## src/rtl/pipe_hazard_ctrl.sv

```systemverilog
// Hazard/stall control for the 5-stage pipeline: forwarding selects, per-stage
// bubble/hold controls, memory-wait FSM with timeout, stall/flush counters.
// Optional single-step debug halt is built when PIPE_DEBUG_STEP_EN is defined.
module pipe_hazard_ctrl #(
  parameter int unsigned AW                = 5,
  parameter int unsigned CW                = 32,
  parameter int unsigned MEM_TIMEOUT       = 255,
  parameter int unsigned BRANCH_DELAY_SLOT = 1
) (
  input  logic          clk,
  input  logic          rst,
`ifdef PIPE_DEBUG_STEP_EN
  input  logic          debug_en,
  input  logic          debug_step,
`endif
  input  logic [AW-1:0] rs_addr,
  input  logic [AW-1:0] rt_addr,
  input  logic          rs_used,
  input  logic          rt_used,
  input  logic          is_store_id,
  input  logic          branch_taken_id,
  input  logic [AW-1:0] regw_addr_exe,
  input  logic [AW-1:0] regw_addr_mem,
  input  logic          wb_wen_exe,
  input  logic          wb_wen_mem,
  input  logic          is_load_exe,
  input  logic          is_load_mem,
  input  logic          imem_ready,
  input  logic          dmem_req_mem,
  input  logic          dmem_ready,
  output logic [1:0]    fwd_a,
  output logic [1:0]    fwd_b,
  output logic          fwd_m,
  output logic          if_rst,
  output logic          id_rst,
  output logic          exe_rst,
  output logic          mem_rst,
  output logic          wb_rst,
  output logic          if_en,
  output logic          id_en,
  output logic          exe_en,
  output logic          mem_en,
  output logic          wb_en,
  output logic          mem_fault,
  output logic [CW-1:0] stall_cnt,
  output logic [CW-1:0] flush_cnt
);

  localparam int unsigned TW  = $clog2(MEM_TIMEOUT + 1);
  localparam int unsigned WCW = (TW > 8) ? TW : 8;
  localparam logic        FLUSH_MODE = (BRANCH_DELAY_SLOT == 0);

  typedef enum logic [1:0] {RUN, WAIT, FAULT} state_t;

  state_t           state, state_nx;
  logic [WCW-1:0]   wait_cnt, wait_cnt_nx, wait_inc;
  logic             fault_nx;
  logic             halt;
  logic             dwait, iwait, wait_any;
  logic             load_stall;
  logic             stall_evt, flush_evt;
  logic [1:0]       sel_a, sel_b;
  logic             sel_m, ls_a, ls_b;
  logic             rs_live, rt_live;

`ifdef PIPE_DEBUG_STEP_EN
  logic step_q;

  always_ff @(posedge clk) begin
    if (rst) step_q <= 1'b0;
    else     step_q <= debug_step;
  end

  // A rising edge of debug_step lets exactly one cycle through.
  assign halt = debug_en & ~(debug_step & ~step_q);
`else
  assign halt = 1'b0;
`endif

  assign dwait    = dmem_req_mem & ~dmem_ready;
  assign iwait    = ~imem_ready;
  assign wait_any = dwait | iwait;

  // Operand forwarding; EXE producer takes precedence over MEM producer.
  always_comb begin
    sel_a   = 2'd0;
    sel_b   = 2'd0;
    sel_m   = 1'b0;
    ls_a    = 1'b0;
    ls_b    = 1'b0;
    rs_live = rs_used && (rs_addr != '0);
    rt_live = rt_used && (rt_addr != '0);
    if (rs_live && wb_wen_exe && (regw_addr_exe == rs_addr)) begin
      if (is_load_exe) ls_a  = 1'b1;
      else             sel_a = 2'd1;
    end else if (rs_live && wb_wen_mem && (regw_addr_mem == rs_addr)) begin
      sel_a = is_load_mem ? 2'd3 : 2'd2;
    end
    if (rt_live && wb_wen_exe && (regw_addr_exe == rt_addr)) begin
      if (!is_load_exe)     sel_b = 2'd1;
      else if (is_store_id) sel_m = 1'b1;
      else                  ls_b  = 1'b1;
    end else if (rt_live && wb_wen_mem && (regw_addr_mem == rt_addr)) begin
      sel_b = is_load_mem ? 2'd3 : 2'd2;
    end
  end

  assign load_stall = ls_a | ls_b;

  always_comb begin
    fwd_a = rst ? 2'd0 : sel_a;
    fwd_b = rst ? 2'd0 : sel_b;
    fwd_m = rst ? 1'b0 : sel_m;
  end

  // Stage controls, first matching rule wins.
  always_comb begin
    if_rst    = 1'b0;
    id_rst    = 1'b0;
    exe_rst   = 1'b0;
    mem_rst   = 1'b0;
    wb_rst    = 1'b0;
    if_en     = 1'b1;
    id_en     = 1'b1;
    exe_en    = 1'b1;
    mem_en    = 1'b1;
    wb_en     = 1'b1;
    stall_evt = 1'b0;
    flush_evt = 1'b0;
    if (rst) begin
      if_rst  = 1'b1;
      id_rst  = 1'b1;
      exe_rst = 1'b1;
      mem_rst = 1'b1;
      wb_rst  = 1'b1;
    end else if (halt || (state == FAULT)) begin
      if_en  = 1'b0;
      id_en  = 1'b0;
      exe_en = 1'b0;
      mem_en = 1'b0;
      wb_en  = 1'b0;
    end else if (dwait) begin
      if_en     = 1'b0;
      id_en     = 1'b0;
      exe_en    = 1'b0;
      mem_en    = 1'b0;
      wb_rst    = 1'b1;
      stall_evt = 1'b1;
    end else if (load_stall || (iwait && branch_taken_id)) begin
      if_en     = 1'b0;
      id_en     = 1'b0;
      exe_rst   = 1'b1;
      stall_evt = 1'b1;
    end else if (iwait) begin
      if_en     = 1'b0;
      id_rst    = 1'b1;
      stall_evt = 1'b1;
    end else if (branch_taken_id && FLUSH_MODE) begin
      id_rst    = 1'b1;
      flush_evt = 1'b1;
    end
  end

  assign wait_inc = (wait_cnt == '1) ? wait_cnt : wait_cnt + WCW'(1);

  // The timeout is checked on the incremented count so mem_fault rises on the
  // same edge that wait_cnt reaches MEM_TIMEOUT, whatever state it came from.
  always_comb begin
    state_nx    = state;
    wait_cnt_nx = wait_cnt;
    fault_nx    = mem_fault;
    if ((state != FAULT) && !halt) begin
      wait_cnt_nx = wait_any ? wait_inc : '0;
      case (state)
        RUN:     if (wait_any)  state_nx = WAIT;
        WAIT:    if (!wait_any) state_nx = RUN;
        default: state_nx = state;
      endcase
      if (wait_any && (MEM_TIMEOUT != 0) && (wait_inc == WCW'(MEM_TIMEOUT))) begin
        state_nx = FAULT;
        fault_nx = 1'b1;
      end
    end
  end

  always_ff @(posedge clk) begin
    if (rst) begin
      state     <= RUN;
      wait_cnt  <= '0;
      mem_fault <= 1'b0;
      stall_cnt <= '0;
      flush_cnt <= '0;
    end else begin
      state     <= state_nx;
      wait_cnt  <= wait_cnt_nx;
      mem_fault <= fault_nx;
      if (stall_evt && (stall_cnt != '1)) stall_cnt <= stall_cnt + CW'(1);
      if (flush_evt && (flush_cnt != '1)) flush_cnt <= flush_cnt + CW'(1);
    end
  end

endmodule

```

## config.mk

```make
export PLATFORM = asap7
export DESIGN_NAME = pipe_hazard_ctrl
export DESIGN_NICKNAME = d
export VERILOG_FILES = /design/src/rtl/pipe_hazard_ctrl.sv
export SDC_FILE = /design/constraint.sdc
export NUM_CORES = 1
export LEC_CHECK = 0
export BUFFER_PORTS_ARGS = -buffer_cell BUFx2_ASAP7_75t_R
export CORE_MARGIN = 1.2
export CORE_UTILIZATION = 40
export CORNER = BC
export DETAILED_ROUTE_END_ITERATION = 10
export PLACE_DENSITY = 0.64
export SYNTH_ARGS = -nofsm -noshare
export SYNTH_HDL_FRONTEND = slang
export SYNTH_SLANG_ARGS = --single-unit
```

## constraint.sdc

```tcl
# times in ps, capacitances in fF
create_clock -name clk -period 420 [get_ports clk]
set_input_delay 126 -clock clk [delete_from_list [all_inputs] [get_ports clk]]
set_output_delay 126 -clock clk [all_outputs]
set_load 0.5 [all_outputs]
```

==> results of run 1 <==
## routing by layer
layer | share of wire | vias up | GRT usage
M2 | 0.36 | 1822 | 0.140
M4 | 0.14 | 43 | 0.0446
M3 | 0.46 | 198 | 0.138
M5 | 0.044 | 0 | 0.0238
M7 | 0 | - | 0
M1 | - | 1415 | -
M6 | 0 | 0 | 0
## cell type report
type / instances / area [um2]
inverter: 47 / 2.06
tie: 32 / 1.40
fill: 603 / 56.1
clock buffer: 6 / 0.598
multi-input combinational: 238 / 26.0
clock inverter: 2 / 0.175
sequential: 43 / 12.5
tap: 76 / 2.22
timing repair buffer: 87 / 6.44
## cell usage after synthesis
| library cell | instances | area [um2] |
|---|---|---|
| NAND3x1 | 1 | 0.160 |
| AND4x1 | 6 | 0.612 |
| INVx1 | 47 | 2.06 |
| TIELOx1 | 1 | 0.0437 |
| OAI21x1 | 18 | 2.10 |
| OR2x2 | 8 | 0.700 |
| BUFx2 | 50 | 3.65 |
| AND2x2 | 4 | 0.350 |
| NOR2x1 | 22 | 1.92 |
| OAI22x1 | 4 | 0.583 |
| AOI211x1 | 3 | 0.525 |
| XNOR2x2 | 16 | 2.57 |
| OR5x1 | 7 | 0.816 |
| DFFHQNx1 | 43 | 12.5 |
| AOI21x1 | 6 | 0.700 |
| BUFx3 | 2 | 0.175 |
| OR4x1 | 27 | 2.76 |
| XOR2x2 | 4 | 0.642 |
| AO221x1 | 1 | 0.146 |
| OR4x2 | 1 | 0.117 |
| OR3x4 | 1 | 0.131 |
| AO32x1 | 2 | 0.233 |
| AO31x2 | 1 | 0.233 |
| AO22x1 | 1 | 0.131 |
| AOI221x1 | 3 | 0.612 |
| OA31x2 | 2 | 0.437 |
| BUFx6f | 1 | 0.146 |
| OA21x2 | 11 | 1.12 |
| OA211x2 | 5 | 0.583 |
| NAND2x1 | 17 | 1.49 |
| AND5x1 | 8 | 0.933 |
| NOR3x1 | 3 | 0.481 |
| AO21x1 | 25 | 2.19 |
| AND3x1 | 8 | 0.700 |
| OR3x1 | 23 | 2.01 |
| BUFx4f | 1 | 0.117 |
## kinds of logic (layout without fill, tap and decap cells)
family	after synthesis	in the layout	share of synthesized area
AND/OR/NAND/NOR	136	136	0.295
buffers and inverters	101	142	0.137
AO/OA/AOI/OAI	82	82	0.215
flip-flops	43	43	0.280
XOR/XNOR	20	20	0.0718
other	1	32	0.000978
## worst max-delay path, cell delays in order
cell	delay [ps]
BUFx2	14
OR5x1	37
NAND2x1	17
NOR3x1	16
AO21x1	22
AO22x2	24
AO21x1	16
BUFx2	13
## power breakdown
part	internal [mW]	total (mW)	switching (mW)	leakage, nW
sequential	0.155	0.157	0.00197	7.08
combinational	0.0267	0.0544	0.0277	23.1
clock	0.0360	0.0925	0.0565	0.576
## stage by stage
step | cell area [um2] | util | std cells | power, mW | setup WS, ps
final | 51.4 | 0.478 | 531 | 0.304 | 7.15
after global placement | 50.6 | 0.471 | 523 | 0.217 | 5.35
after detailed placement | 50.6 | 0.471 | 523 | 0.217 | 3.56
after CTS | 51.4 | 0.478 | 531 | 0.305 | 3.11
after global routing | 51.4 | 0.478 | 531 | 0.312 | 2.13
after floorplan | 46.1 | - | 414 | 0.208 | 36.3
## sequential cells by signal (all words and copies together) (netlist names)
signal,flops
mem_fault,1
stall_cnt,32
wait_cnt,8
state,2
## worst paths after layout
check,start,endpoint,slack [ps],cells after the start
setup / recovery,rs_addr[4],exe_rst,7,8
hold / removal,mem_fault$_SDFFE_PP0P_,mem_fault$_SDFFE_PP0P_,38,1
setup reg to reg,stall_cnt[1]$_SDFFE_PP0P_,stall_cnt[4]$_SDFFE_PP0P_,125,7
hold reg to reg,mem_fault$_SDFFE_PP0P_,mem_fault$_SDFFE_PP0P_,38,1
## repair_timing
item | in CTS | in global routing
endpoints found under the setup margin | 0 | 1
resized for setup | 0 | 1
hold buffers | 0 | 0
==> impl_metrics.py, run 1 <==
metrics = {
    "finish": {
        "finalNetCount": 487,
        "mostFrequentLayoutCells": "BUFx2, INVx1, DFFHQNx1",
        "diodes": 0,
        "syn_to_final_growth_pct": 15.0,
        "drive_gt1_frac": 0.327,
        "layout_commonest_cell": "BUFx2",
    },
    "power": {
        "irDropWorstVdd_mv": 1.94,
        "p_per_area_nw_per_um2": 5910,
        "p_leak_nw": 30.8,
    },
    "floorplanning": {
        "die_area_um2": 168,
        "ios": 113,
        "placementRows": 38,
        "initial_core_util": 0.416,
        "die-width_um": 13.0,
        "core_area_um2": 107,
        "die-height_um": 13.0,
    },
    "sta": {
        "maxSlewHeadroom": 0.711,
        "rsz0062_at_grt": "no",
        "period_needed_ps": 413,
        "max_freq_mhz": 2420,
        "worstMarginPinSlew_ps": 92.5,
        "maxSlewViolCount": 0,
        "skew_ps": 4.66,
        "holdWs_ps": 37.6,
        "finalSetupTns_ps": 0,
        "fin_crit_sh": 0.983,
        "hold_viol": 0,
        "setup_violations": 0,
    },
    "setup_path": {
        "path_max_fanout": 3,
        "end_kind": "primary output",
        "required_ps": 294,
        "criticalPathCategory": "in -> out",
        "start_kind": "input pin",
        "cp.arrival_ps": 287,
    },
    "clocking": {
        "root_buffer": "BUFx2",
        "cts_buffer_depth": 2,
        "cts_buffers": 5,
        "clk_pin_slew_ps": 32,
        "clock_latency_ps": 42,
        "clock-sinks": 43,
        "cts_max_level": 2,
        "cts_tree": "built",
        "post-cts-setup-buffer-count": 0,
    },
    "global_routing": {
        "grt_overflow": 0,
        "grt_pass1_wl_mm": 1.57,
        "grt_max_degree": 37,
        "track_usage": 0.0703,
        "grt_pass1_vias": 3489,
    },
    "route": {
        "first_pass_iters": 4,
        "wirelength_um": 992,
        "wl_m4_um": 134,
        "wire_per_inst_um": 1.87,
        "wl_m2_um": 357,
        "antenna_left": 0,
        "drt_iter0_markers": 60,
        "vias": 3478,
        "dr_wl_m3_um": 456,
        "vias_per_cell": 6.55,
        "route.detailed.drc": 0,
    },
    "yosys": {
        "yosys_warnings": 1,
        "postSynthCellCount": 383,
        "synth_area_um2": 44.7,
        "seq_area_frac_synth": 0.280,
        "ys_ff_latch": 43,
        "syn_area_per_cell_um2": 0.117,
        "ys_types": 36,
    },
    "placement": {
        "place.port_buffers": 80,
        "gp_congestion": 0.553,
        "dp_hpwl_um": 782,
    },
    "run": {
        "drv_cap": 0,
    },
    "worst_hold_path": {
        "hp-class": "reg -> reg",
    },
    "run_status": {
        "outcome": "finished clean",
    },
}
Note: power is estimated with default switching activity, not from simulation.
==> inputs of run 2 (changes only) <==
BUFFER_PORTS_ARGS = -buffer_cell BUFx4_ASAP7_75t_R   (was -buffer_cell BUFx2_ASAP7_75t_R)
==> run 2 against run 1 <==
  * Clock skew is 0.48 ps lower
  * Power up 1.9%
  * Via count grew 1.6%
  * Hold slack lost 0.052 ps
  * Largest cell class unchanged
  * Largest power group unchanged
  * Highest routed layer unchanged
==> impl_metrics.py, run 2 (synthesis gave the netlist of run 1 again) <==
metrics = {
    "placement": {
        "gp_congestion": 0.529,
        "place.port_buffers": 80,
        "dp_hpwl_um": 783,
        "placed_cell_area_um2": 53.6,
        "dp_cells": 528,
    },
    "finish": {
        "fillCellCount": 597,
        "stdcell_area_um2": 54.5,
        "layout_commonest_cell": "BUFx4",
        "finalCoreUtilization": 0.507,
        "drive_gt1_frac": 0.336,
        "largest_reg_flops": 32,
        "mostFrequentLayoutCells": "BUFx4, INVx1, DFFHQNx1",
        "finalNetCount": 494,
        "syn_to_final_growth_pct": 21.9,
        "top_regs": "stall_cnt: 32 flops, wait_cnt: 8 flops, state: 2 flops",
        "multi_input_area_um2": 26.0,
        "diodes": 0,
        "fin_cells": 537,
        "top_register": "stall_cnt",
        "seq_area_um2": 12.5,
    },
    "power": {
        "p_leak_nw": 34.5,
        "p_per_area_nw_per_um2": 5680,
        "irDropWorstVdd_mv": 2.18,
        "total_power_uw": 310,
    },
    "route": {
        "first_pass_iters": 4,
        "wirelength_um": 991,
        "drt_iter0_markers": 113,
        "antenna_left": 0,
        "vias": 3533,
        "wire_per_inst_um": 1.85,
        "vias_per_cell": 6.58,
        "route.detailed.drc": 0,
    },
    "sta": {
        "worstMarginPinSlew_ps": 145,
        "setup_violations": 0,
        "max_freq_mhz": 2400,
        "fin_crit_sh": 0.992,
        "skew_ps": 4.18,
        "holdWs_ps": 37.5,
        "maxSlewViolCount": 0,
        "hold_viol": 0,
        "maxSlewHeadroom": 0.547,
        "period_needed_ps": 417,
    },
    "setup_path": {
        "criticalPathCategory": "in -> out",
        "path_cells": "BUFx4, XNOR2x2, AND4x1, AND4x1, AO21x1, BUFx3, NAND2x1, AO21x1, BUFx4",
        "start_kind": "input pin",
        "path_max_fanout": 4,
        "end_kind": "primary output",
        "max_stage_delay_ps": 29,
        "required_ps": 294,
        "slowest_stage": "AND4x1",
        "cp.arrival_ps": 291,
    },
    "clocking": {
        "holdBufCountCts": 0,
        "clk_pin_slew_ps": 27,
        "cts_max_level": 2,
        "root_buffer": "BUFx2",
        "clock_latency_ps": 41,
        "cts_buffers": 5,
        "clock-sinks": 43,
        "cts_tree": "built",
        "cts_buffer_depth": 2,
    },
    "floorplanning": {
        "core_area_um2": 107,
        "die_area_um2": 168,
        "initial_core_util": 0.416,
        "ios": 113,
        "placementRows": 38,
        "die-height_um": 13.0,
        "die-width_um": 13.0,
    },
    "global_routing": {
        "grt_pass1_wl_mm": 1.59,
        "grt_max_degree": 37,
        "grt_overflow": 0,
        "track_usage": 0.0714,
        "grt_pass1_vias": 3418,
    },
    "worst_hold_path": {
        "hp-class": "reg -> reg",
    },
    "run": {
        "drv_cap": 0,
    },
    "run_status": {
        "outcome": "finished clean",
    },
}
==> run 2: cell types whose count changed in the layout (fill, tap and decap cells not counted) <==
cell    delta
INVx3      -1
BUFx4f     +2
BUFx2     -80
BUFx3      +4
BUFx4     +79
INVx5      -1
BUFx6f     +3
==> run 2: worst paths after layout <==
| kind | startpoint | to | slack, ps | cells past startpoint |
|---|---|---|---|---|
| max reg2reg | stall_cnt[1]$_SDFFE_PP0P_ | stall_cnt[22]$_SDFFE_PP0P_ | 112 | 6 |
| max | rt_addr[1] | if_en | 3 | 9 |
| min | stall_cnt[31]$_SDFFE_PP0P_ | stall_cnt[31]$_SDFFE_PP0P_ | 38 | 1 |
| min reg2reg | stall_cnt[31]$_SDFFE_PP0P_ | stall_cnt[31]$_SDFFE_PP0P_ | 38 | 1 |
==> run 2: power by group <==
part | internal, mW | switching [mW] | total [mW]
Combinational | 0.0351 | 0.0284 | 0.0636
Clock | 0.0380 | 0.0512 | 0.0892
Sequential | 0.155 | 0.00196 | 0.157
Total | 0.228 | 0.0816 | 0.310
==> run 2: area by class of cell <==
cell class,count,share of cell area
multi-input combinational,238,0.477
sequential,43,0.230
timing repair buffer,94,0.176
tap,76,0.0407
inverter,47,0.0377
tie,32,0.0257
clock buffer,7,0.0131
==> run 2: what timing repair did <==
| item | in CTS | in global routing |
|---|---|---|
| setup endpoints to repair | 1 | 1 |
| pin swaps | 0 | 5 |
| setup buffers | 0 | 2 |
| gates resized for setup | 1 | 1 |
==> run 2: worst max-delay path: cells and delay by family <==
family | cells | cell delay (ps)
AOI/OAI and AO/OA | 2 | 34
xor gates and xnor gates | 1 | 21
and+or+nand+nor | 3 | 58
buffers and inverters | 3 | 50
==> run 2: metrics by stage <==
stage / setup TNS, ps / worst slack, ps
floorplan: 0 / 36.3
global placement: -2.11 / -2.11
detailed placement: -4.10 / -4.10
CTS: 0 / 0.439
global route: -0.294 / -0.294
finish: 0 / 3.31
==> run 2: routing by layer <==
layer / vias up / GRT usage / routed length, um
M7: - / 0 / 0
M2: 1841 / 0.145 / 354
M4: 47 / 0.0510 / 148
M3: 217 / 0.132 / 443
M5: 0 / 0.0245 / 44
M6: 0 / 0 / 0
M1: 1428 / - / -
==> inputs of run 3 (changes only) <==
CTS_BUF_LIST = BUFx2_ASAP7_75t_R BUFx4_ASAP7_75t_R BUFx8_ASAP7_75t_R   (was not set)
SLEW_MARGIN = 10   (was not set)
==> run 3 against run 2 <==
  * Die area unchanged
  * Register-to-register slack about the same
  * Critical path depth unchanged
  * Maximum frequency about the same
  * Clock power down 12%
  * Largest cell class unchanged
  * Utilization down 0.11 points
  * Highest routed layer unchanged
  * Sequential power about the same
  * Critical endpoint unchanged
==> impl_metrics.py, run 3 (synthesis gave the netlist of run 1 again) <==
metrics = {
    "finish": {
        "top_register": "stall_cnt",
        "fillCellCount": 596,
        "finalNetCount": 494,
        "syn_to_final_growth_pct": 21.7,
        "seq_area_um2": 12.5,
        "diodes": 0,
        "largest_reg_flops": 32,
        "top_regs": "stall_cnt: 32 flops, wait_cnt: 8 flops, state: 2 flops",
        "drive_gt1_frac": 0.336,
        "layout_commonest_cell": "BUFx4",
        "fin_cells": 537,
        "multi_input_area_um2": 26.0,
        "mostFrequentLayoutCells": "BUFx4, INVx1, DFFHQNx1",
    },
    "sta": {
        "hold_viol": 0,
        "setup_violations": 0,
        "maxSlewViolCount": 0,
        "period_needed_ps": 417,
        "fin_crit_sh": 0.992,
        "max_freq_mhz": 2400,
        "worstMarginPinSlew_ps": 145,
        "skew_ps": 4.04,
        "maxSlewHeadroom": 0.547,
        "setup_ws_ps": 3.41,
        "holdWs_ps": 37.6,
    },
    "setup_path": {
        "rrSetupSlack_ps": 111,
        "end_kind": "primary output",
        "start_kind": "input pin",
        "criticalPathCategory": "in -> out",
        "r2r_start": "stall_cnt[1]$_SDFFE_PP0P_",
        "path_max_fanout": 4,
        "required_ps": 294,
        "cp.arrival_ps": 291,
        "reg2regPathDepth": 6,
        "r2r-end": "stall_cnt[22]$_SDFFE_PP0P_",
    },
    "global_routing": {
        "grt_util_m3": 0.132,
        "grt_pass1_wl_mm": 1.59,
        "track_usage": 0.0713,
        "grt_max_degree": 37,
        "grt_overflow": 0,
        "busiest_layer": "M2",
        "grt_util_m4": 0.0510,
        "grt_pass1_vias": 3418,
        "grt_util_m2": 0.145,
    },
    "worst_hold_path": {
        "hp-start": "stall_cnt[31]$_SDFFE_PP0P_",
        "hold_depth": 1,
        "worstHoldEndpoint": "stall_cnt[31]$_SDFFE_PP0P_",
        "hp-class": "reg -> reg",
    },
    "clocking": {
        "cts_tree": "built",
        "root_buffer": "BUFx2",
        "holdBufCountCts": 0,
        "cts_buffers": 5,
        "cts_max_level": 2,
        "clk_pin_slew_ps": 28,
        "clock_latency_ps": 41,
        "cts_buffer_depth": 2,
        "clock-sinks": 43,
    },
    "floorplanning": {
        "die-width_um": 13.0,
        "ios": 113,
        "placementRows": 38,
        "core_area_um2": 107,
        "die_area_um2": 168,
        "initial_core_util": 0.416,
        "die-height_um": 13.0,
    },
    "power": {
        "p_switching_uw": 81.6,
        "clkPwrFrac": 0.264,
        "p_leak_nw": 34.4,
        "total_power_uw": 299,
        "irDropWorstVdd_mv": 2.28,
        "p_per_area_nw_per_um2": 5500,
        "p_seq_frac": 0.524,
        "sw_frac_of_total": 0.273,
        "p_int_uw": 218,
        "comb_power_share": 0.213,
    },
    "route": {
        "route.detailed.drc": 0,
        "dr_wl_m3_um": 446,
        "wirelength_um": 997,
        "first_pass_iters": 4,
        "antenna_left": 0,
        "wl_m4_um": 146,
        "wire_per_inst_um": 1.86,
        "vias": 3533,
        "drt_iter0_markers": 119,
        "vias_per_cell": 6.58,
        "wl_m2_um": 360,
    },
    "placement": {
        "dp_cells": 528,
        "dp_hpwl_um": 783,
        "place.port_buffers": 80,
        "gp_congestion": 0.529,
        "dp_slack_ps": -4.10,
    },
    "run": {
        "drv_cap": 0,
    },
    "run_status": {
        "outcome": "finished clean",
    },
}
-- run 3: through the flow --
stage | instance area [um2] | setup TNS, ps | utilization
2_1_floorplan | 46.1 | 0 | -
3_3_place_gp | 53.6 | -2.11 | 0.499
3_5_place_dp | 53.6 | -4.10 | 0.499
4_1_cts | 54.2 | 0 | 0.504
5_1_grt | 54.4 | -0.294 | 0.506
6_report | 54.4 | 0 | 0.506
-- run 3: final cells by class --
cell class | count | share of cell area
clock buffers | 6 | 0.00992
clock inverters | 1 | 0.00107
inverters | 47 | 0.0378
multi-input cells | 238 | 0.478
flip-flops and latches | 43 | 0.231
well taps | 76 | 0.0408
tie cells | 32 | 0.0257
repair buffers | 94 | 0.176
-- run 3: worst max-delay path: stages --
cell     delay [ps]
BUFx4            17
XNOR2x2          21
AND4x1           25
AND4x1           29
AO21x1           20
BUFx3            14
NAND2x1           5
AO21x1           15
BUFx4            19
-- run 3: per-layer routing --
layer  share of wire  vias to the layer above
M3              0.45                      207
M2              0.36                     1852
M4              0.15                       46
M1                 -                     1428
M6                 0                        0
M7                 0                        -
M5             0.044                        0
-- run 3: worst max path at each step --
stage	slack (ps)	depth (start not counted)	to	from
CTS	0.4	8	exe_rst	rt_addr[1]
global placement	-2	8	exe_rst	rt_addr[1]
floorplan	36	6	exe_rst	rt_addr[1]
global route	-0.3	8	exe_rst	rs_addr[3]
detailed placement	-4	8	exe_rst	rt_addr[1]
finish	3	9	if_en	rt_addr[1]
-- run 3: power groups by stage --
stage                     clock, mW  sequential (mW)  combinational, mW
after detailed placement          0            0.163             0.0627
after global routing         0.0846            0.157             0.0664
final                        0.0788            0.157             0.0636
after CTS                    0.0801            0.157             0.0630
after global placement            0            0.163             0.0625
after floorplan                   0            0.162             0.0462
-- run 3: what timing repair did --
action,in CTS,in global routing
endpoints found under the hold margin,0,0
setup buffers,0,2
pin swaps,0,5
resized for setup,1,1
setup endpoints to repair,1,1
